### config.mk
export PLATFORM = ihp-sg13g2
export DESIGN_NAME = uart_tx_sched
export DESIGN_NICKNAME = d
export VERILOG_FILES = /design/src/rtl/uart_tx_sched.sv
export SDC_FILE = /design/constraint.sdc
export NUM_CORES = 1
export LEC_CHECK = 0
export ABC_AREA = 1
export BUFFER_PORTS_ARGS = -buffer_cell sg13g2_buf_1
export CORE_MARGIN = 25
export CORE_UTILIZATION = 59
export CTS_CLUSTER_SIZE = 5
export DETAILED_ROUTE_END_ITERATION = 6
export HOLD_SLACK_MARGIN = 0.05
export PLACE_DENSITY = 0.95
export SLEW_MARGIN = 5
export SYNTH_ARGS = -nofsm -noshare
export SYNTH_HDL_FRONTEND = slang
export SYNTH_SLANG_ARGS = --single-unit
### constraint.sdc
create_clock -name clk -period 3.4 [get_ports clk]
set_input_delay 0 -clock clk [delete_from_list [all_inputs] [get_ports clk]]
set_output_delay 0 -clock clk [all_outputs]
set_load 0.005 [all_outputs]
### src/rtl/uart_tx_sched.sv
// uart_tx_sched: round-robin arbiter sharing one UART baud generator and Tx serializer among NUM_REQ requesters
module uart_tx_sched #(
    parameter int NUM_REQ    = 4,
    parameter int GAP_CYCLES = 16,
    parameter int TIMEOUT    = 200000
) (
    input  logic                       clk,
    input  logic                       rst,
    input  logic [NUM_REQ-1:0]         req,
    input  logic [8*NUM_REQ-1:0]       req_data,
    input  logic [2*NUM_REQ-1:0]       req_baud,
    output logic [NUM_REQ-1:0]         ack,
    output logic                       tx_start,
    output logic [7:0]                 tx_data,
    output logic [1:0]                 baud_rate,
    input  logic                       tx_done,
    output logic                       busy,
    output logic [$clog2(NUM_REQ)-1:0] grant_id,
    output logic                       timeout_err
);
    localparam int IW = $clog2(NUM_REQ);
    localparam int CW = $clog2((TIMEOUT > GAP_CYCLES ? TIMEOUT : GAP_CYCLES) + 1);
    localparam logic [2:0] IDLE = 3'd0, CFG = 3'd1, START = 3'd2, WAIT = 3'd3, GAP = 3'd4;

    logic [2:0]    state;
    logic [IW-1:0] last, win, cand;
    logic [CW-1:0] cnt;
    logic [1:0]    w_baud;

    always_comb begin
        win  = last;
        cand = '0;
        for (int k = NUM_REQ; k >= 1; k--) begin
            cand = IW'((int'(last) + k) % NUM_REQ);
            win  = req[cand] ? cand : win;
        end
    end

    assign w_baud = req_baud[{win, 1'b0} +: 2];

    always_ff @(posedge clk) begin
        if (rst) begin
            state       <= IDLE;
            ack         <= '0;
            tx_start    <= 1'b0;
            tx_data     <= 8'd0;
            baud_rate   <= 2'd0;
            busy        <= 1'b0;
            grant_id    <= '0;
            timeout_err <= 1'b0;
            last        <= IW'(NUM_REQ - 1);
            cnt         <= '0;
        end else begin
            ack         <= '0;
            tx_start    <= 1'b0;
            timeout_err <= 1'b0;
            case (state)
                IDLE: if (|req) begin
                    ack[win]  <= 1'b1;
                    tx_data   <= req_data[{win, 3'b000} +: 8];
                    grant_id  <= win;
                    last      <= win;
                    busy      <= 1'b1;
                    cnt       <= '0;
                    baud_rate <= w_baud;
                    state     <= (w_baud != baud_rate) ? CFG : START;
                end
                CFG: begin
                    cnt   <= (cnt == CW'(GAP_CYCLES - 1)) ? '0 : cnt + 1'b1;
                    state <= (cnt == CW'(GAP_CYCLES - 1)) ? START : CFG;
                end
                START: begin
                    tx_start <= 1'b1;
                    state    <= WAIT;
                end
                WAIT: if (tx_done && !tx_start) begin
                    cnt   <= '0;
                    state <= GAP;
                end else if (cnt == CW'(TIMEOUT - 1)) begin
                    timeout_err <= 1'b1;
                    cnt         <= '0;
                    state       <= GAP;
                end else begin
                    cnt <= cnt + 1'b1;
                end
                GAP: if (cnt == CW'(GAP_CYCLES - 1)) begin
                    cnt   <= '0;
                    busy  <= 1'b0;
                    state <= IDLE;
                end else begin
                    cnt <= cnt + 1'b1;
                end
                default: state <= IDLE;
            endcase
        end
    end
endmodule
### ihp-sg13g2_excerpts/config.mk
# Excerpt of ihp-sg13g2/config.mk
# A value set with ?= is a default, which the design's own settings replace.
export DONT_USE_CELLS += \
sg13g2_lgcp_1 \
sg13g2_sighold \
sg13g2_slgcp_1 \
sg13g2_dfrbp_2
export CORE_MARGIN ?= 17.5
export PLACE_DENSITY ?= 0.65
export MIN_ROUTING_LAYER    ?= Metal2
export MAX_ROUTING_LAYER    ?= Metal5
### ihp-sg13g2_excerpts/tech.lef
# Excerpt of ihp-sg13g2/lef/sg13g2_tech.lef
LAYER Metal1
  TYPE ROUTING ;
  DIRECTION HORIZONTAL ;
  PITCH 0.42 ;
  WIDTH 0.16 ;
END Metal1
LAYER Metal2
  TYPE ROUTING ;
  DIRECTION VERTICAL ;
  PITCH 0.48 ;
  WIDTH 0.20 ;
END Metal2
LAYER Metal3
  TYPE ROUTING ;
  DIRECTION HORIZONTAL ;
  PITCH 0.42 ;
  WIDTH 0.20 ;
END Metal3
LAYER Metal4
  TYPE ROUTING ;
  DIRECTION VERTICAL ;
  PITCH 0.48 ;
  WIDTH 0.20 ;
END Metal4
LAYER Metal5
  TYPE ROUTING ;
  DIRECTION HORIZONTAL ;
  PITCH 0.42 ;
  WIDTH 0.20 ;
END Metal5
# Excerpt of ihp-sg13g2/lef/sg13g2_stdcell.lef
SITE CoreSite
  CLASS CORE ;
  SIZE 0.48 BY 3.78 ;
END CoreSite
### ihp-sg13g2_excerpts/setRC.tcl
# Excerpt of ihp-sg13g2/setRC.tcl
# kohm/um and pF/um, for estimates until the routed wires are extracted.
set_layer_rc -layer Metal2 -resistance 2.53519E-03 -capacitance 1.69121E-04
set_layer_rc -layer Metal3 -resistance 1.54329E-03 -capacitance 1.82832E-04
set_layer_rc -layer Metal4 -resistance 6.31424E-04 -capacitance 1.66454E-04
set_layer_rc -layer Metal5 -resistance 6.84051E-04 -capacitance 8.57431E-05
set_wire_rc -signal -resistance 2.07259E-03 -capacitance 1.73072E-04
set_wire_rc -clock -resistance 2.48603E-03 -capacitance 1.44812E-04
### ihp-sg13g2_excerpts/cells.lib
/* An excerpt, not the whole library; the values are those that the flow read. Cells: for some kinds
   of gate, the type with the most instances after synthesis of the first run. It also covers part
   of the worst setup path after synthesis of the first run. Some of that path's arcs have their
   delay table, in full. Other cells, attributes and tables are omitted. */
/* ihp-sg13g2/lib/sg13g2_stdcell_typ_1p20V_25C.lib */
library (sg13g2_stdcell_typ_1p20V_25C) {
  delay_model : table_lookup;
  capacitive_load_unit (1,pf);
  leakage_power_unit : "1pW";
  time_unit : "1ns";
  voltage_unit : "1V";
  nom_temperature : 25;
  nom_voltage : 1.2;
  operating_conditions (sg13g2_stdcell_typ_1p20V_25C) {
    process : 1;
    temperature : 25;
    voltage : 1.2;
  }
  lu_table_template (TIMING_DELAY_7x7ds1) {
    variable_1 : input_net_transition;
    variable_2 : total_output_net_capacitance;
  }
  cell (sg13g2_a21oi_1) {
    area : 9.072;
    cell_leakage_power : 114.477;
    pin (Y) {
      direction : "output";
      function : "!((A1*A2)+B1)";
      timing () {
        related_pin : "A1";
        timing_sense : negative_unate;
        timing_type : combinational;
        cell_rise (TIMING_DELAY_7x7ds1) {
          index_1 ("0.0186, 0.0966, 0.174, 0.3294, 0.6408, 1.263, 2.5074");
          index_2 ("0.001, 0.0234, 0.039, 0.0648, 0.108, 0.18, 0.3");
          values ( \
            "0.0469102, 0.178703, 0.268736, 0.417645, 0.666346, 1.08112, 1.77306", \
            "0.0726478, 0.211162, 0.301619, 0.450773, 0.700058, 1.11469, 1.80719", \
            "0.0867366, 0.238452, 0.33006, 0.479457, 0.728737, 1.14493, 1.8359", \
            "0.104241, 0.286579, 0.384197, 0.536899, 0.787412, 1.20277, 1.8944", \
            "0.123357, 0.362764, 0.476565, 0.644055, 0.90416, 1.32262, 2.015", \
            "0.142695, 0.469674, 0.613915, 0.814119, 1.10644, 1.5496, 2.25152", \
            "0.167298, 0.610371, 0.806202, 1.06678, 1.42268, 1.93598, 2.69387" \
          );
        }
      }
    }
    pin (A1) {
      direction : "input";
      capacitance : 0.00301392;
    }
    pin (A2) {
      direction : "input";
      capacitance : 0.00304949;
    }
    pin (B1) {
      direction : "input";
      capacitance : 0.00287829;
    }
  }
  cell (sg13g2_buf_16) {
    area : 45.36;
    pin (X) {
      direction : "output";
      function : "A";
      timing () {
        related_pin : "A";
        timing_sense : positive_unate;
        timing_type : combinational;
        cell_rise (TIMING_DELAY_7x7ds1) {
          index_1 ("0.0186, 0.0966, 0.174, 0.3294, 0.6408, 1.263, 2.5074");
          index_2 ("0.001, 0.3744, 0.624, 1.0368, 1.728, 2.88, 4.8");
          values ( \
            "0.0559696, 0.129942, 0.174003, 0.246122, 0.366899, 0.567565, 0.901839", \
            "0.09361, 0.168776, 0.212744, 0.284899, 0.405533, 0.606663, 0.940961", \
            "0.118026, 0.195208, 0.238981, 0.311206, 0.431669, 0.632459, 0.966917", \
            "0.153532, 0.234971, 0.278392, 0.350112, 0.470125, 0.670778, 1.00496", \
            "0.20233, 0.294003, 0.336776, 0.408536, 0.527923, 0.72739, 1.06152", \
            "0.267844, 0.375442, 0.419163, 0.490642, 0.60992, 0.808407, 1.14129", \
            "0.357741, 0.487835, 0.534002, 0.609052, 0.728364, 0.926306, 1.25873" \
          );
        }
      }
    }
    pin (A) {
      direction : "input";
      capacitance : 0.0170499;
    }
  }
  cell (sg13g2_dfrbpq_1) {
    area : 48.9888;
    cell_leakage_power : 510.516;
    pin (Q) {
      direction : "output";
      function : "IQ";
    }
    pin (CLK) {
      direction : "input";
      capacitance : 0.00276968;
    }
    pin (D) {
      direction : "input";
      capacitance : 0.00141962;
    }
    pin (RESET_B) {
      direction : "input";
      capacitance : 0.00508666;
    }
    ff (IQ,IQN) {
      clear : "RESET_B'";
      clocked_on : "CLK";
      next_state : "D";
    }
  }
  cell (sg13g2_inv_1) {
    area : 5.4432;
    cell_leakage_power : 63.0032;
    pin (Y) {
      direction : "output";
      function : "!(A)";
    }
    pin (A) {
      direction : "input";
      capacitance : 0.00286745;
    }
  }
  cell (sg13g2_nand2_1) {
    area : 7.2576;
    cell_leakage_power : 81.2456;
    pin (Y) {
      direction : "output";
      function : "!(A*B)";
    }
    pin (A) {
      direction : "input";
      capacitance : 0.00288593;
    }
    pin (B) {
      direction : "input";
      capacitance : 0.00297812;
    }
  }
  cell (sg13g2_nand2_2) {
    area : 10.8864;
    pin (Y) {
      direction : "output";
      function : "!(A*B)";
      timing () {
        related_pin : "B";
        timing_sense : negative_unate;
        timing_type : combinational;
        cell_fall (TIMING_DELAY_7x7ds1) {
          index_1 ("0.0186, 0.0966, 0.174, 0.3294, 0.6408, 1.263, 2.5074");
          index_2 ("0.001, 0.0468, 0.078, 0.1296, 0.216, 0.36, 0.6");
          values ( \
            "0.0335398, 0.133185, 0.199677, 0.309473, 0.493418, 0.799786, 1.31017", \
            "0.0573555, 0.170153, 0.237361, 0.347459, 0.53152, 0.838136, 1.34871", \
            "0.0707263, 0.201703, 0.271956, 0.383336, 0.567648, 0.874229, 1.38559", \
            "0.0874377, 0.253501, 0.332187, 0.450887, 0.638709, 0.946017, 1.45676", \
            "0.109149, 0.33448, 0.431088, 0.567201, 0.771483, 1.08904, 1.60204", \
            "0.141235, 0.454795, 0.580609, 0.752435, 0.993675, 1.34648, 1.8855", \
            "0.190172, 0.620193, 0.797667, 1.02807, 1.33693, 1.76615, 2.37824" \
          );
        }
      }
    }
    pin (A) {
      direction : "input";
      capacitance : 0.00559162;
    }
    pin (B) {
      direction : "input";
      capacitance : 0.00571313;
    }
  }
  cell (sg13g2_nor2_1) {
    area : 7.2576;
    cell_leakage_power : 82.9235;
    pin (Y) {
      direction : "output";
      function : "!(A+B)";
    }
    pin (A) {
      direction : "input";
      capacitance : 0.00304068;
    }
    pin (B) {
      direction : "input";
      capacitance : 0.00291906;
    }
  }
}
**The excerpt's cells in the synthesized netlist of the first run**

Instances and area:

| library cell | count | total area (um2) |
|---|---|---|
| inv_1 | 49 | 266.7 |
| dfrbpq_1 | 42 | 2,057.5 |
| nand2_1 | 42 | 304.8 |
| a21oi_1 | 36 | 326.6 |
| nor2_1 | 34 | 246.8 |
| nand2_2 | 15 | 163.3 |
| buf_16 | 1 | 45.4 |
| types not in the excerpt (18) | 117 | 1,184.7 |
| all cells | 336 | 4,595.8 |

**Worst setup path after synthesis of the first run, arc by arc**

Ideal clock, no wire load.

- Kind: reg2reg
- Launch clock arrival: 0.0000 ns

Arc by arc:

| library cell | timing arc | transitions | slew at the input (ns) | fanout | load (pF) | arc delay (ns) |
|---|---|---|---|---|---|---|
| dfrbpq_1 | CLK to Q | rise to rise | 0.0000 | 2 | 0.0231 | 0.2116 |
| buf_16 | A to X | rise to rise | 0.1020 | 10 | 0.0414 | 0.1035 |
| xnor2_1 | A to Y | rise to rise | 0.0280 | 2 | 0.0087 | 0.1032 |
| inv_1 | A to Y | rise to fall | 0.1110 | 1 | 0.0055 | 0.0581 |
| nor2_2 | B to Y | fall to rise | 0.0402 | 2 | 0.0115 | 0.0706 |
| nor2_2 | B to Y | rise to fall | 0.0682 | 3 | 0.0112 | 0.0504 |
| nand3_1 | C to Y | fall to rise | 0.0359 | 2 | 0.0091 | 0.0624 |
| nand2_2 | B to Y | rise to fall | 0.0680 | 7 | 0.0251 | 0.1055 |
| nor2_2 | B to Y | fall to rise | 0.0880 | 8 | 0.0299 | 0.1489 |
| nand2_2 | A to Y | rise to fall | 0.1442 | 1 | 0.0055 | 0.0693 |
| nand2_2 | A to Y | fall to rise | 0.0503 | 1 | 0.0058 | 0.0359 |
| nor2_2 | B to Y | rise to fall | 0.0359 | 2 | 0.0085 | 0.0348 |
| nand2_2 | A to Y | fall to rise | 0.0300 | 1 | 0.0060 | 0.0307 |
| nand2_2 | B to Y | rise to fall | 0.0281 | 2 | 0.0058 | 0.0470 |
| nand2_1 | B to Y | fall to rise | 0.0342 | 1 | 0.0029 | 0.0374 |
| nand2_1 | A to Y | rise to fall | 0.0284 | 1 | 0.0030 | 0.0418 |
| a21oi_1 | A1 to Y | fall to rise | 0.0357 | 1 | 0.0014 | 0.0550 |

- Arrival time: 1.2660 ns
- Data required time: 3.2747 ns
- Path slack: 2.0087 ns

==> impl.org, run 1 <==
** Outcome
- The run finished with clean final reports.

** Drt
- After detailed routing, the average wire length per cell comes to about 23 um.
- Residual DRC count :: 0
- The first routing iteration left 201 violations.
- Total length of routed wires :: 10900 um
- Number of optimization iterations in the first detailed-route pass :: 4
- Across all layers, the routed design uses 2726 vias.
- In the routed layout, each cell is associated on average with a via count of 5.71.
- The count of nets left with antenna violations once routing finished came out at 0.

** Setup path
- For this run, the slowest stage of the critical path takes 0.42 ns.
- The worst setup path is captured at a flip-flop.
- Startpoint type of the worst setup path :: flip-flop
- By startpoint and endpoint, the worst setup path is classified as flip-flop to flip-flop.
- The number of buffers and inverters on the critical path is 4.
- Endpoint arrival time on the critical path :: 2.54 ns
- Critical path data required time :: 3.52 ns
- On the critical path the largest part of the delay comes from buffers and inverters.
- The slowest stage of the critical path belongs to the cell sg13g2_dlygate4sd3_1.
- Of all nets on the critical path, the largest fanout is 8.
- Cells traversed along the worst timing path :: buf_1, inv_2, nor2_1, nand2b_1, nand3_1, nand3_1, nand2_2, nor2_2, a221oi_1, dlygate4sd3_1, a21oi_1, dlygate4sd3_1

** Placed design
- Port buffer count :: 65
- OpenSTA, run right after detailed placement, puts the worst setup slack at 1.61 ns.
- Once detailed placement completed, the half-perimeter wirelength came to slightly above 8000 um.
- The placed instances occupy a cell area of 0.00536 mm^2.
- The congestion estimate from routability-driven global placement came to 0.573.
- Counting tap cells, the placed design contains a total of 447 instances.

** STA
- The worst path meets setup with 0.979 ns of slack.
- The number of pins exceeding their max-slew limit in the final report is 0.
- For the pin with the worst max-slew slack, the measured transition is 0.323 ns.
- The clock arrives with between 0.008 and 0.009 ns of skew.
- Subtracting the final worst setup slack from the clock period gives 2.42 ns.
- Setup violations remaining at the end of the flow were counted as 0.
- The final critical path takes up 71.2% of the cycle.
- Setup repair after global routing left no endpoint under its margin.
- The number of max-fanout violations in the final report was 0.
- Top achievable clock speed :: 0.413 GHz
- Setup TNS after final layout :: 0 ns
- Number of hold-slack violations in the final timing report :: 0
- Headroom to the max-slew limit came out at 87.1%.

** Power and ir drop
- In this run the static leakage power is 127 nW.
- Switch Pwr :: between 0.7 and 0.8 mW
- Net switching is 37.3% of the power.
- Relative contribution of the clock network to total power :: between 10% and 20%
- Power density cells :: between 300 and 400 mW/mm^2
- Cell internal power dissipation :: 1.29 mW
- Per report_power, the combinational group accounts for 47.4% of the total.
- Part of the total power dissipated in sequential elements :: 41.8%
- Max IR drop VDD :: 5.70 mV
- Total Power Consumption :: 2.05 mW

** Clock network
- Clock Path Buffers :: 2
- CTS tree :: done
- The H-tree generated during clock tree synthesis spans 3 levels.
- Clock sinks :: 42
- Clock-pin slew was measured on the worst setup and hold paths at 0.05 ns.
- TritonCTS buffer count :: 9
- Buffers added to address setup during post-CTS repair amount to 0.
- Clock tree root buffer cell :: sg13g2_buf_4
- Clk Latency, worst-skew pair :: 0.23 ns

** Floorplan
- The floorplan has 22 rows.
- For this floorplan the total number of well-tap instances is 0.
- Area of the die :: 0.0191 mm^2
- From bottom edge to top edge, the die measures 138 um.
- The die is 138 um wide.
- In this run the standard cell core region covers 0.00726 mm^2.
- Initial cell density of the core :: 63.3%
- During I/O placement, the number of pins put on the boundary was 66.

** Global route
- First-pass GRT wire length :: approximately 17000 um
- For this run, the total global-route usage over all layers was measured as under 10%.
- Remaining global-route overflow :: 0
- Largest net degree at the start of global routing :: 9
- The via count of the first global-routing pass came to roughly 2700.
- The initial antenna violation count is 0.

** Synth
- Syn Inst Count :: approximately 340
- In this run, synthesis produced a sequential element count of 42.
- The average instance in the mapped netlist occupies 13.7 um^2.
- For this run, the number of Yosys warnings is 1.
- After synthesis the cells add up to approximately 0.0046 mm^2.
- Unique cell type count in the Yosys netlist :: 25
- The share of the Yosys chip area taken by registers is between 40% and 50%.

** Final layout
- Multi-input gate area :: 0.00217 mm^2
- 0 antenna diodes ended up in the layout.
- Net count, final :: 520
- Across the whole layout, storage elements account for around 0.002 mm^2.
- The layout has between 300 and 400 filler cells.
- Finished Cell Area :: 0.00577 mm^2
- Number of cells in the finished layout apart from fillers :: 477
- Relative to the synthesized area, the layout overhead comes to 25.6%.
- Share of post-route cells with drive strength above 1 :: 9.43%

** Flow run
- Max-cap violations in this run came to 0.

** Min path
- In this run the worst hold path is classified as primary input to flip-flop.
-- cell usage after synthesis --
cell | instances | share of area [%]
sg13g2_inv_1 | 49 | 5.8
sg13g2_dfrbpq_1 | 42 | 45
sg13g2_nand2_1 | 42 | 6.6
sg13g2_a21oi_1 | 36 | 7.1
sg13g2_nor2_1 | 34 | 5.4
sg13g2_nor2_2 | 17 | 4.0
sg13g2_nand3_1 | 16 | 3.2
sg13g2_o21ai_1 | 16 | 3.2
sg13g2_nand2_2 | 15 | 3.6
sg13g2_nor2b_1 | 15 | 3.0
sg13g2_nor3_1 | 15 | 3.0
sg13g2_a221oi_1 | 12 | 3.8
sg13g2_buf_1 | 5 | 0.79
sg13g2_nand4_1 | 5 | 1.2
sg13g2_nor4_1 | 4 | 0.95
sg13g2_a22oi_1 | 3 | 0.71
sg13g2_inv_2 | 2 | 0.32
sg13g2_a21oi_2 | 1 | 0.32
sg13g2_and2_1 | 1 | 0.20
sg13g2_and3_1 | 1 | 0.28
sg13g2_buf_16 | 1 | 0.99
sg13g2_nand2b_1 | 1 | 0.20
sg13g2_nand2b_2 | 1 | 0.32
sg13g2_tiehi | 1 | 0.16
sg13g2_xnor2_1 | 1 | 0.32
-- per-stage QoR --
stage	hold WS, ns	utilization (%)
after CTS	0.0506	79.4
after detailed placement	0.219	73.8
after global placement	0.210	73.8
after global routing	0.0605	79.4
final	0.0601	79.4
after floorplan	0.107	-
-- power by group through the flow --
stage	Sequential, mW	Combinational [mW]	Clock (mW)
after CTS	0.856	0.944	0.227
final	0.857	0.973	0.222
after detailed placement	0.865	0.850	0
after global placement	0.861	0.810	0
after floorplan	0.861	0.627	0
after global routing	0.864	1.07	0.246
-- sequential cells by signal (all words and copies together), names as in the netlist --
name and flops:
timeout_err 1, state 3, tx_data 8, ack 4
last 2, baud_rate 2, busy 1, tx_start 1
grant_id 2, cnt 18
-- final timing paths --
path / start / endpoint / slack, ns / cells after the start
setup / recovery: last[0] / tx_data[3] / 0.98 / 12
hold reg to reg: busy / busy / 0.31 / 2
hold / removal: rst / ack[0] / 0.06 / 4
setup reg to reg: last[0] / tx_data[3] / 0.98 / 12
-- kinds of logic after synthesis --
kind of cell           count (synthesis)  synth area share [%]
XOR/XNOR                               1                 0.316
other                                  1                 0.158
AO/OA/AOI/OAI                         68                  15.1
flip-flops                            42                  44.8
buffers and inverters                 57                  7.90
AND/OR/NAND/NOR                      167                  31.8
-- what timing repair did --
item,4_1_cts,5_1_grt
hold endpoints to repair,7,0
hold buffers,15,0
gates resized for setup,0,0
-- cell type report --
type | count | area share [%]
multi-input cells | 236 | 37.6
flip-flops and latches | 42 | 35.6
repair buffers | 91 | 13.8
tie cells | 42 | 5.28
inverters | 51 | 4.87
clock buffers | 9 | 2.26
clock inverters | 6 | 0.566
-- tightest hold or removal path, delay by kind of cell --
family                 cells  cell delay [ns]
buffers and inverters      2             0.16
and+or+nand+nor            2             0.10
-- placed cells by master, fill, tap and decap left out --
cell	netlist	routed
sg13g2_nand2b_2	1	1
sg13g2_inv_2	2	2
sg13g2_nor2_1	34	34
sg13g2_nand2b_1	1	1
sg13g2_and3_1	1	1
sg13g2_nor2b_1	15	15
sg13g2_buf_4	0	9
sg13g2_nor4_1	4	4
sg13g2_nand2_2	15	15
sg13g2_o21ai_1	16	16
sg13g2_a21oi_2	1	1
sg13g2_nand3_1	16	16
sg13g2_a22oi_1	3	3
sg13g2_inv_1	49	55
sg13g2_nand2_1	42	42
sg13g2_nor3_1	15	15
sg13g2_and2_1	1	1
sg13g2_dfrbpq_1	42	42
sg13g2_buf_1	5	76
sg13g2_xnor2_1	1	1
sg13g2_tiehi	1	42
sg13g2_nor2_2	17	17
sg13g2_a221oi_1	12	12
sg13g2_nand4_1	5	5
sg13g2_a21oi_1	36	36
sg13g2_dlygate4sd3_1	0	15
-- routing by layer --
layer	part of all wire, %	GRT usage, %	wire length, um	vias to the layer above
Metal1	-	-	-	1376
Metal2	52	20.5	5630	1205
Metal3	40	11.3	4350	145
Metal4	8.2	0.796	894	0
Metal5	0	0	0	-
(Power assumes the default switching activity.)
==> run 2, diff against run 1 <==
--- a/config.mk
+++ b/config.mk
@@ -5,14 +5,14 @@
 export SDC_FILE = /design/constraint.sdc
 export NUM_CORES = 1
 export LEC_CHECK = 0
-export ABC_AREA = 1
+export ABC_AREA = 0
 export BUFFER_PORTS_ARGS = -buffer_cell sg13g2_buf_1
 export CORE_MARGIN = 25
-export CORE_UTILIZATION = 59
+export CORE_UTILIZATION = 54
 export CTS_CLUSTER_SIZE = 5
 export DETAILED_ROUTE_END_ITERATION = 6
 export HOLD_SLACK_MARGIN = 0.05
-export PLACE_DENSITY = 0.95
+export PLACE_DENSITY = 0.91
 export SLEW_MARGIN = 5
 export SYNTH_ARGS = -nofsm -noshare
 export SYNTH_HDL_FRONTEND = slang
==> constraint.sdc (replaced) <==
create_clock -name clk -period 2.3 [get_ports clk]
set_input_delay 0 -clock clk [delete_from_list [all_inputs] [get_ports clk]]
set_output_delay 0 -clock clk [all_outputs]
set_load 0.005 [all_outputs]
==> run 2 against run 1 <==
Register-to-register slack got worse by 0.33 ns; via count down 21%; final area shrank 6.9%; clock power increased by 43%; synthesized area fell by 4.2%; routed wire length decreased by 21%; worst setup slack got worse by 0.33 ns; core utilization down 11 points; power rose by 18%; cell count fell by 18%; count of clock-buffer cells in the layout unchanged; highest routed layer unchanged.
==> impl.org, run 2 <==
** Drt
- Via count of the routed design :: 2165 (-21%)
- Via-per-instance ratio :: 5.52 (-3.4%)
- Total length of routed wires :: 8590 um (-21%)
- The DRC marker count from the first detailed-route iteration came to 152 (-24%).
- The routed length per placed instance is 21.9 um (-3.8%).
- Residual DRC count :: 0 (unchanged)
- Number of optimization iterations in the first detailed-route pass :: 4 (unchanged)
- The post-route antenna net violation count is 0 (unchanged).

** Clock network
- Clock tree root buffer cell :: sg13g2_buf_4
- The number of buffers inserted to repair setup after CTS is 0 (unchanged).
- The TritonCTS buffer count is 9 (unchanged).
- H-Tree Level Count :: 3 (unchanged)
- Clock sinks :: 42 (unchanged)
- Clock Path Buffers :: 2 (unchanged)
- TritonCTS built the clock tree.
- Clk Latency, worst-skew pair :: 0.23 ns (about the same)
- The clock transition time at the flip-flop clock pins of the worst setup and hold paths was 0.05 ns (about the same).

** Setup path
- Startpoint of the worst register-to-register path :: last[1]
- Length in cells of the worst reg-to-reg path :: 9 (-3)
- R2R Path End :: state[0]
- The worst reg-to-reg setup slack was 0.65 ns (-0.33 ns).
- Worst setup startpoint :: last[1]
- The setup path with the least slack is of type flip-flop to flip-flop.
- Startpoint type of the worst setup path :: flip-flop
- The arrival time of the worst setup path was 1.76 ns (-0.78 ns).
- Endpoint kind of the worst setup timing path :: flip-flop
- Highest fanout seen on the critical path :: 7 (-1)
- The critical path data required time came to 2.41 ns (-1.11 ns).

** Synth
- The synthesized area per cell was 16.5 um^2 (+21%).
- The synthesized design spends more area on one cell type than any other, namely sg13g2_dfrbpq_1.
- Portion of the post-synthesis area used by sequential elements :: 46.7% (+2.0 points)
- Area share of the largest cell type after synthesis :: 46.7% (+2.0 points)
- Syn. warnings :: 1 (unchanged)
- Most used standard cell by instance count after synthesis :: sg13g2_dfrbpq_1
- Yosys attributes the largest share of cell area to sg13g2_dfrbpq_1 47%, sg13g2_mux4_1 6.9%, sg13g2_a21oi_1 6.4%.
- The number of distinct standard cells referenced by the synthesized netlist was 30 (+20%).
- Top post-synthesis cells by count :: 42 x sg13g2_dfrbpq_1, 38 x sg13g2_nand2_1, 31 x sg13g2_a21oi_1
- For this run, the leading register cell type out of synthesis is sg13g2_dfrbpq_1.
- Syn Inst Count :: 267 (-21%)
- Cell area after synthesis :: 0.00440 mm^2 (-4.2%)
- Synth Register Bits :: 42 (unchanged)

** STA
- The period utilization was 71.7% (+0.53 points).
- Setup repair after global routing left no endpoint under its margin.
- Clock period minus final worst setup slack :: 1.65 ns (-0.771 ns)
- The final count of negative-setup-slack endpoints was 0 (unchanged).
- Clock skew after layout :: 0.00500 ns (-0.00394 ns)
- The count of final hold-check violations was 0 (unchanged).
- The slew at the pin with the worst max-slew slack was 0.396 ns (+0.0726 ns).
- Top achievable clock speed :: 0.606 GHz (+47%)
- Max-fanout violation count :: 0 (unchanged)
- Worst slew margin relative to its limit :: 84.2% (-2.9 points)
- The number of pins exceeding their max-slew limit in the final report was 0 (unchanged).
- Setup TNS after final layout :: 0 ns (unchanged)

** Global route
- First-pass GRT wire length :: 13600 um (-21%)
- Initial antenna violation count :: 0 (unchanged)
- The final global-route overflow total came to 0 (unchanged).
- Overall routing resource usage :: 6.23% (-1.6 points)
- The via count of the first global-routing pass was 2142 (-21%).
- The maximum number of pins on one net before global-route repair is 9 (unchanged).

** Power and ir drop
- Part of the total power dissipated in sequential elements :: 51.9% (+10 points)
- Switch Pwr :: 0.698 mW (-8.9%)
- The largest vdd supply drop came to 3.17 mV (-44%).
- Lkg Pwr :: 175 nW (+38%)
- The combinational fraction of design power was 35.0% (-12 points).
- Power density cells :: 450 mW/mm^2 (+27%)
- The clock network power share was 13.1% (+2.3 points).
- Sw Share :: 28.9% (-8.5 points)
- The cell-internal power was 1.72 mW (+34%).

** Floorplan
- Initial cell density of the core :: 56.4% (-6.9 points)
- Standard-cell rows :: 23 (+4.5%)
- The core footprint is 0.00780 mm^2 (+7.4%).
- The die outline area was 0.0197 mm^2 (+3.0%).
- Die Width :: 140 um (+1.5%)
- Chip height :: 140 um (+1.5%)
- I/O pin total :: 66 (unchanged)
- The well tap count is 0 (unchanged).

** Min path
- Worst Hold End :: timeout_err
- Hold path depth :: 4 (unchanged)
- In this run the worst hold path is classified as primary input to flip-flop.
- In this run the most critical hold path is launched from tx_done.

** Final layout
- Multi-input gate area :: 0.00220 mm^2 (+1.3%)
- The core occupancy in the finished layout is 68.8% (-11 points).
- Leaving out fill and tap cells, the most frequent cell in the layout is sg13g2_buf_1.
- In the final layout, the registers with the most flip-flops are cnt x18, tx_data x8, ack x4.
- Register ranked first by flip-flop count :: cnt
- Reg area :: 0.00206 mm^2 (unchanged)
- Max FFs per register :: 18 (unchanged)
- Number of cells in the finished layout apart from fillers :: 392 (-18%)
- Share of post-route cells with drive strength above 1 :: 3.57% (-5.9 points)
- In the layout the commonest cells are 79 x sg13g2_buf_1, 42 x sg13g2_dfrbpq_1, 42 x sg13g2_tiehi.
- Net count, final :: 435 (-16%)
- Area grow syn2layout :: 22.1%
- The count of fill cells added during filler insertion came to 381 (+27%).
- The total inserted antenna cells came to 0 (unchanged).

** Outcome
- Run status :: finished clean

** Flow run
- The number of violations of the max-capacitance limit came to 0 (unchanged).

** Placed design
- The detailed placement HPWL is 7100 um (-13%).
- The number of cells after detailed placement came to 376 (-16%).
- The last weighted congestion value of the routability-driven placer came to 0.579 (+1.1%).
- Port buffer count :: 65 (unchanged)
## run 2: cell types whose count changed after synthesis, sizes merged, moves of 7 or more
cell,previous run,this run
mux2,0,7
inv,51,11
mux4,0,8
xor2,0,9
nand2,57,38
a221oi,12,0
nor2,51,24
nor2b,15,4
nand2b,2,9
## run 2: final cells by class
class | count | area share (%)
multi-input cells | 202 | 40.9
flip-flops and latches | 42 | 38.3
repair buffers | 80 | 11.0
tie cells | 42 | 5.67
clock buffers | 9 | 2.43
inverters | 11 | 1.11
clock inverters | 6 | 0.608
## run 2: metal layers
metal / vias up / global-route usage [%] / routed length [um]
Metal5: - / 0 / 0
Metal4: 0 / 0.188 / 257
Metal3: 43 / 9.12 / 3650
Metal2: 945 / 16.5 / 4680
Metal1: 1177 / - / -
## run 2: power by group through the flow
stage / clock (mW) / sequential (mW) / combinational (mW)
after floorplan: 0 / 1.26 / 0.614
after global placement: 0 / 1.26 / 0.825
after detailed placement: 0 / 1.27 / 0.844
after CTS: 0.325 / 1.26 / 0.849
after global routing: 0.356 / 1.27 / 0.943
final: 0.317 / 1.25 / 0.847
## run 2: kinds of logic after synthesis
| logic type | count (synthesis) | share of synthesized area (%) |
|---|---|---|
| buffers and inverters | 22 | 3.17 |
| AND/OR/NAND/NOR | 122 | 24.3 |
| XOR/XNOR | 16 | 5.28 |
| flip-flops | 42 | 46.7 |
| AO/OA/AOI/OAI | 49 | 10.5 |
| other | 1 | 0.165 |
| multiplexers | 15 | 9.81 |
## run 2: how the worst max path moves through the flow
stage	end	slack, ns	cells past startpoint
finish	state[0]	0.65	9
global route	state[0]	0.52	9
CTS	state[0]	0.66	9
detailed placement	state[0]	0.68	9
global placement	state[0]	0.74	9
floorplan	cnt[17]	0.81	7
## run 2: critical path, stage by stage, from the launching register on
cell and delay [ns]:
sg13g2_dfrbpq_1 0.19, sg13g2_buf_1 0.12, sg13g2_nand2b_1 0.10, sg13g2_a21oi_1 0.10, sg13g2_or3_1 0.20, sg13g2_buf_1 0.29, sg13g2_mux2_1 0.24, sg13g2_xnor2_1 0.10
sg13g2_a21o_1 0.13, sg13g2_nand3_1 0.07
## run 2: metrics by stage
step / worst slack [ns] / area (um^2) / power, mW / hold WS (ns)
4_1_cts: 0.662 / 5370 / 2.43 / 0.0835
5_1_grt: 0.520 / 5370 / 2.56 / 0.102
2_1_floorplan: 0.814 / 4700 / 1.88 / 0.136
6_report: 0.650 / 5370 / 2.42 / 0.0899
3_3_place_gp: 0.739 / 5190 / 2.09 / 0.224
3_5_place_dp: 0.676 / 5190 / 2.11 / 0.224
## run 2: what timing repair did
item | in CTS | in global routing
hold endpoints to repair | 2 | 0
hold buffers | 1 | 0
gates resized for setup | 0 | 0
==> run 3, diff against run 2 <==
==> constraint.sdc (replaced) <==
create_clock -name clk -period 1.6 [get_ports clk]
set_input_delay 0 -clock clk [delete_from_list [all_inputs] [get_ports clk]]
set_output_delay 0 -clock clk [all_outputs]
set_load 0.005 [all_outputs]
==> run 3 against run 2 <==
Critical path depth shrank 2; largest power group unchanged; clock skew decreased by 0.0011 ns; largest cell class unchanged; count of clock-buffer cells in the layout unchanged; flip-flop and latch count unchanged; clock power rose by 41%; via count is 1.2% higher.
==> impl.org, run 3 (synthesis results as in run 2) <==
** Outcome
- The run finished with clean final reports.

** STA
- Count of endpoints failing setup in the final report :: 0 (unchanged)
- Tightest Pin Transition :: 0.297 ns (-0.0986 ns)
- Clock skew after layout :: 0.00390 ns (-0.00110 ns)
- Number of hold-slack violations in the final timing report :: 0 (unchanged)
- The final-layout setup total negative slack is 0 ns (unchanged).
- The period utilization came to 90.3% (+19 points).
- The number of max-fanout violations in the final report was 0 (unchanged).
- Setup repair after global routing left no endpoint under its margin.
- Top achievable clock speed :: 0.692 GHz (+14%)
- The worst max-slew margin expressed relative to the limit is 88.1% (+3.9 points).
- Minimum hold slack :: 0.122 ns (+0.0323 ns)
- The number of pins exceeding their max-slew limit in the final report is 0 (unchanged).
- The shortest period the worst path allows is 1.45 ns (-0.205 ns).

** Placed design
- Post-DP Area :: 0.00525 mm^2 (+1.0%)
- The detailed placement HPWL was 7620 um (+7.3%).
- Final weighted congestion of routability-driven global placement :: 0.571 (-1.4%)
- The total of buffers placed on input and output ports was 65 (unchanged).

** Final layout
- Number of fill cells in the layout :: 368 (-3.4%)
- Leaving out fill and tap cells, the most frequent cell in the layout is sg13g2_buf_1.
- The finished layout cell area was 0.00543 mm^2 (+0.98%).
- More flip-flops sit in one register than any other, and that register is cnt.
- Net count, final :: 442 (+1.6%)
- Commonest cells after routing, fill and taps aside :: 85 x sg13g2_buf_1, 42 x sg13g2_dfrbpq_1, 42 x sg13g2_tiehi
- Area grow syn2layout :: 23.2%
- Share of post-route cells with drive strength above 1 :: 3.76% (+0.19 points)
- Max FFs per register :: 18 (unchanged)
- Count of antenna diodes in the layout :: 0 (unchanged)
- In the final layout, the registers with the most flip-flops are cnt x18, tx_data x8, ack x4.

** Drt
- The detail-routed via count per cell was 5.49 (-0.57%).
- The first-pass iteration count of the detailed router is 4 (unchanged).
- Residual DRC count :: 0 (unchanged)
- Final routed wire length divided by cell count :: 22.6 um (+3.2%)
- The post-route antenna net violation count is 0 (unchanged).
- Total length of routed wires :: 9020 um (+5.0%)
- 1st-iter DRT viols :: 145 (-4.6%)
- The via count was 2191 (+1.2%).

** Global route
- First-pass GRT wire length :: 14600 um (+7.2%)
- The final global-route overflow total is 0 (unchanged).
- The via count of the first global-routing pass is 2254 (+5.2%).
- Largest net degree at the start of global routing :: 9 (unchanged)
- Initial antenna violation count :: 0 (unchanged)
- Overall routing resource usage :: 6.58% (+0.34 points)

** Setup path
- STA classifies the critical path startpoint as a flip-flop.
- Critical path data required time :: 1.70 ns (-0.71 ns)
- Critical path start-end classification :: flip-flop to flip-flop
- The worst setup path is captured at a flip-flop.
- The largest driver fanout on the critical path came to 7 (unchanged).
- Endpoint arrival time on the critical path :: 1.55 ns (-0.21 ns)

** Floorplan
- Chip height :: 140 um (unchanged)
- Standard-cell rows :: 23 (unchanged)
- Initial cell density of the core :: 56.4% (unchanged)
- The die outline area came to 0.0197 mm^2 (unchanged).
- Tap cell count :: 0 (unchanged)
- The width of the die came to 140 um (unchanged).
- Area of the placeable core :: 0.00780 mm^2 (unchanged)
- The top-level port count came to 66 (unchanged).

** Clock network
- Clock Path Buffers :: 2 (unchanged)
- H-Tree Level Count :: 3 (unchanged)
- Clock transition at the register clock pins on the worst setup and hold paths after CTS :: 0.04 ns (about the same)
- TritonCTS built the clock tree.
- Clock tree root buffer cell :: sg13g2_buf_4
- The source-to-sink clock delay at the later pin of the worst-skew pair was 0.22 ns (about the same).
- The TritonCTS buffer count is 9 (unchanged).
- Clock sinks :: 42 (unchanged)

** Flow run
- # Max-Cap Violations :: 0 (unchanged)

** Power and ir drop
- Power density cells :: 649 mW/mm^2 (+44%)
- The leakage power is 174 nW (-0.87%).
- The largest vdd supply drop is 9.47 mV (+200%).
- The final total power came to 3.52 mW (+46%).

** Min path
- HP Class :: primary input to flip-flop
[run 3: changes by cell type in the layout (fill, tap and decap cells not counted)]
cell | previous run | this run
sg13g2_buf_1 | 79 | 85
sg13g2_buf_2 | 0 | 1
[run 3: repair_timing]
action | CTS | global route
hold buffers | 1 | 0
hold endpoints to repair | 1 | 0
setup buffers | 0 | 0
gates resized for setup | 0 | 0
setup endpoints to repair | 0 | 0
[run 3: final timing paths]
path	start	cells past startpoint	end	slack, ns
worst min register to register	tx_data[1]	2	tx_data[1]	0.30
worst max-delay path	last[1]	7	tx_data[7]	0.15
worst max register to register	last[1]	7	tx_data[7]	0.15
worst min-delay path	req_data[17]	4	tx_data[1]	0.12
[run 3: worst max-delay path, cell delays in order, from the launching register on]
cell	delay (ns)
sg13g2_dfrbpq_1	0.22
sg13g2_nand2b_1	0.11
sg13g2_a21oi_1	0.11
sg13g2_or3_1	0.20
sg13g2_buf_1	0.28
sg13g2_mux4_1	0.30
sg13g2_nand2_1	0.05
sg13g2_a21oi_1	0.06
[run 3: layout make-up]
type	count	area, um^2	area share (%)
tie	42	305	5.62
multi-input combinational	202	2200	40.5
timing repair buffer	87	642	11.8
sequential	42	2060	37.9
clock inverter	6	32.7	0.602
clock buffer	9	131	2.41
inverter	11	59.9	1.10
[run 3: routing by layer]
layer   up-vias  global-route usage, %  wire, um
Metal1     1186                      -         -
Metal2      929                   18.0      5010
Metal4        0                      0       375
Metal5        -                      0         0
Metal3       76                   9.32      3640
[run 3: stage by stage]
stage               cells  setup slack, ns  utilization, %
finish                399            0.155            69.5
global route          399           0.0490            69.5
CTS                   399            0.167            69.5
detailed placement    383            0.176            67.2
global placement      383            0.232            67.2
floorplan             308            0.114               -
[run 3: report_power, final]
part           total, mW  internal, mW  switching (mW)
Sequential          1.81          1.72          0.0982
Clock              0.448         0.218           0.230
Combinational       1.26         0.559           0.702
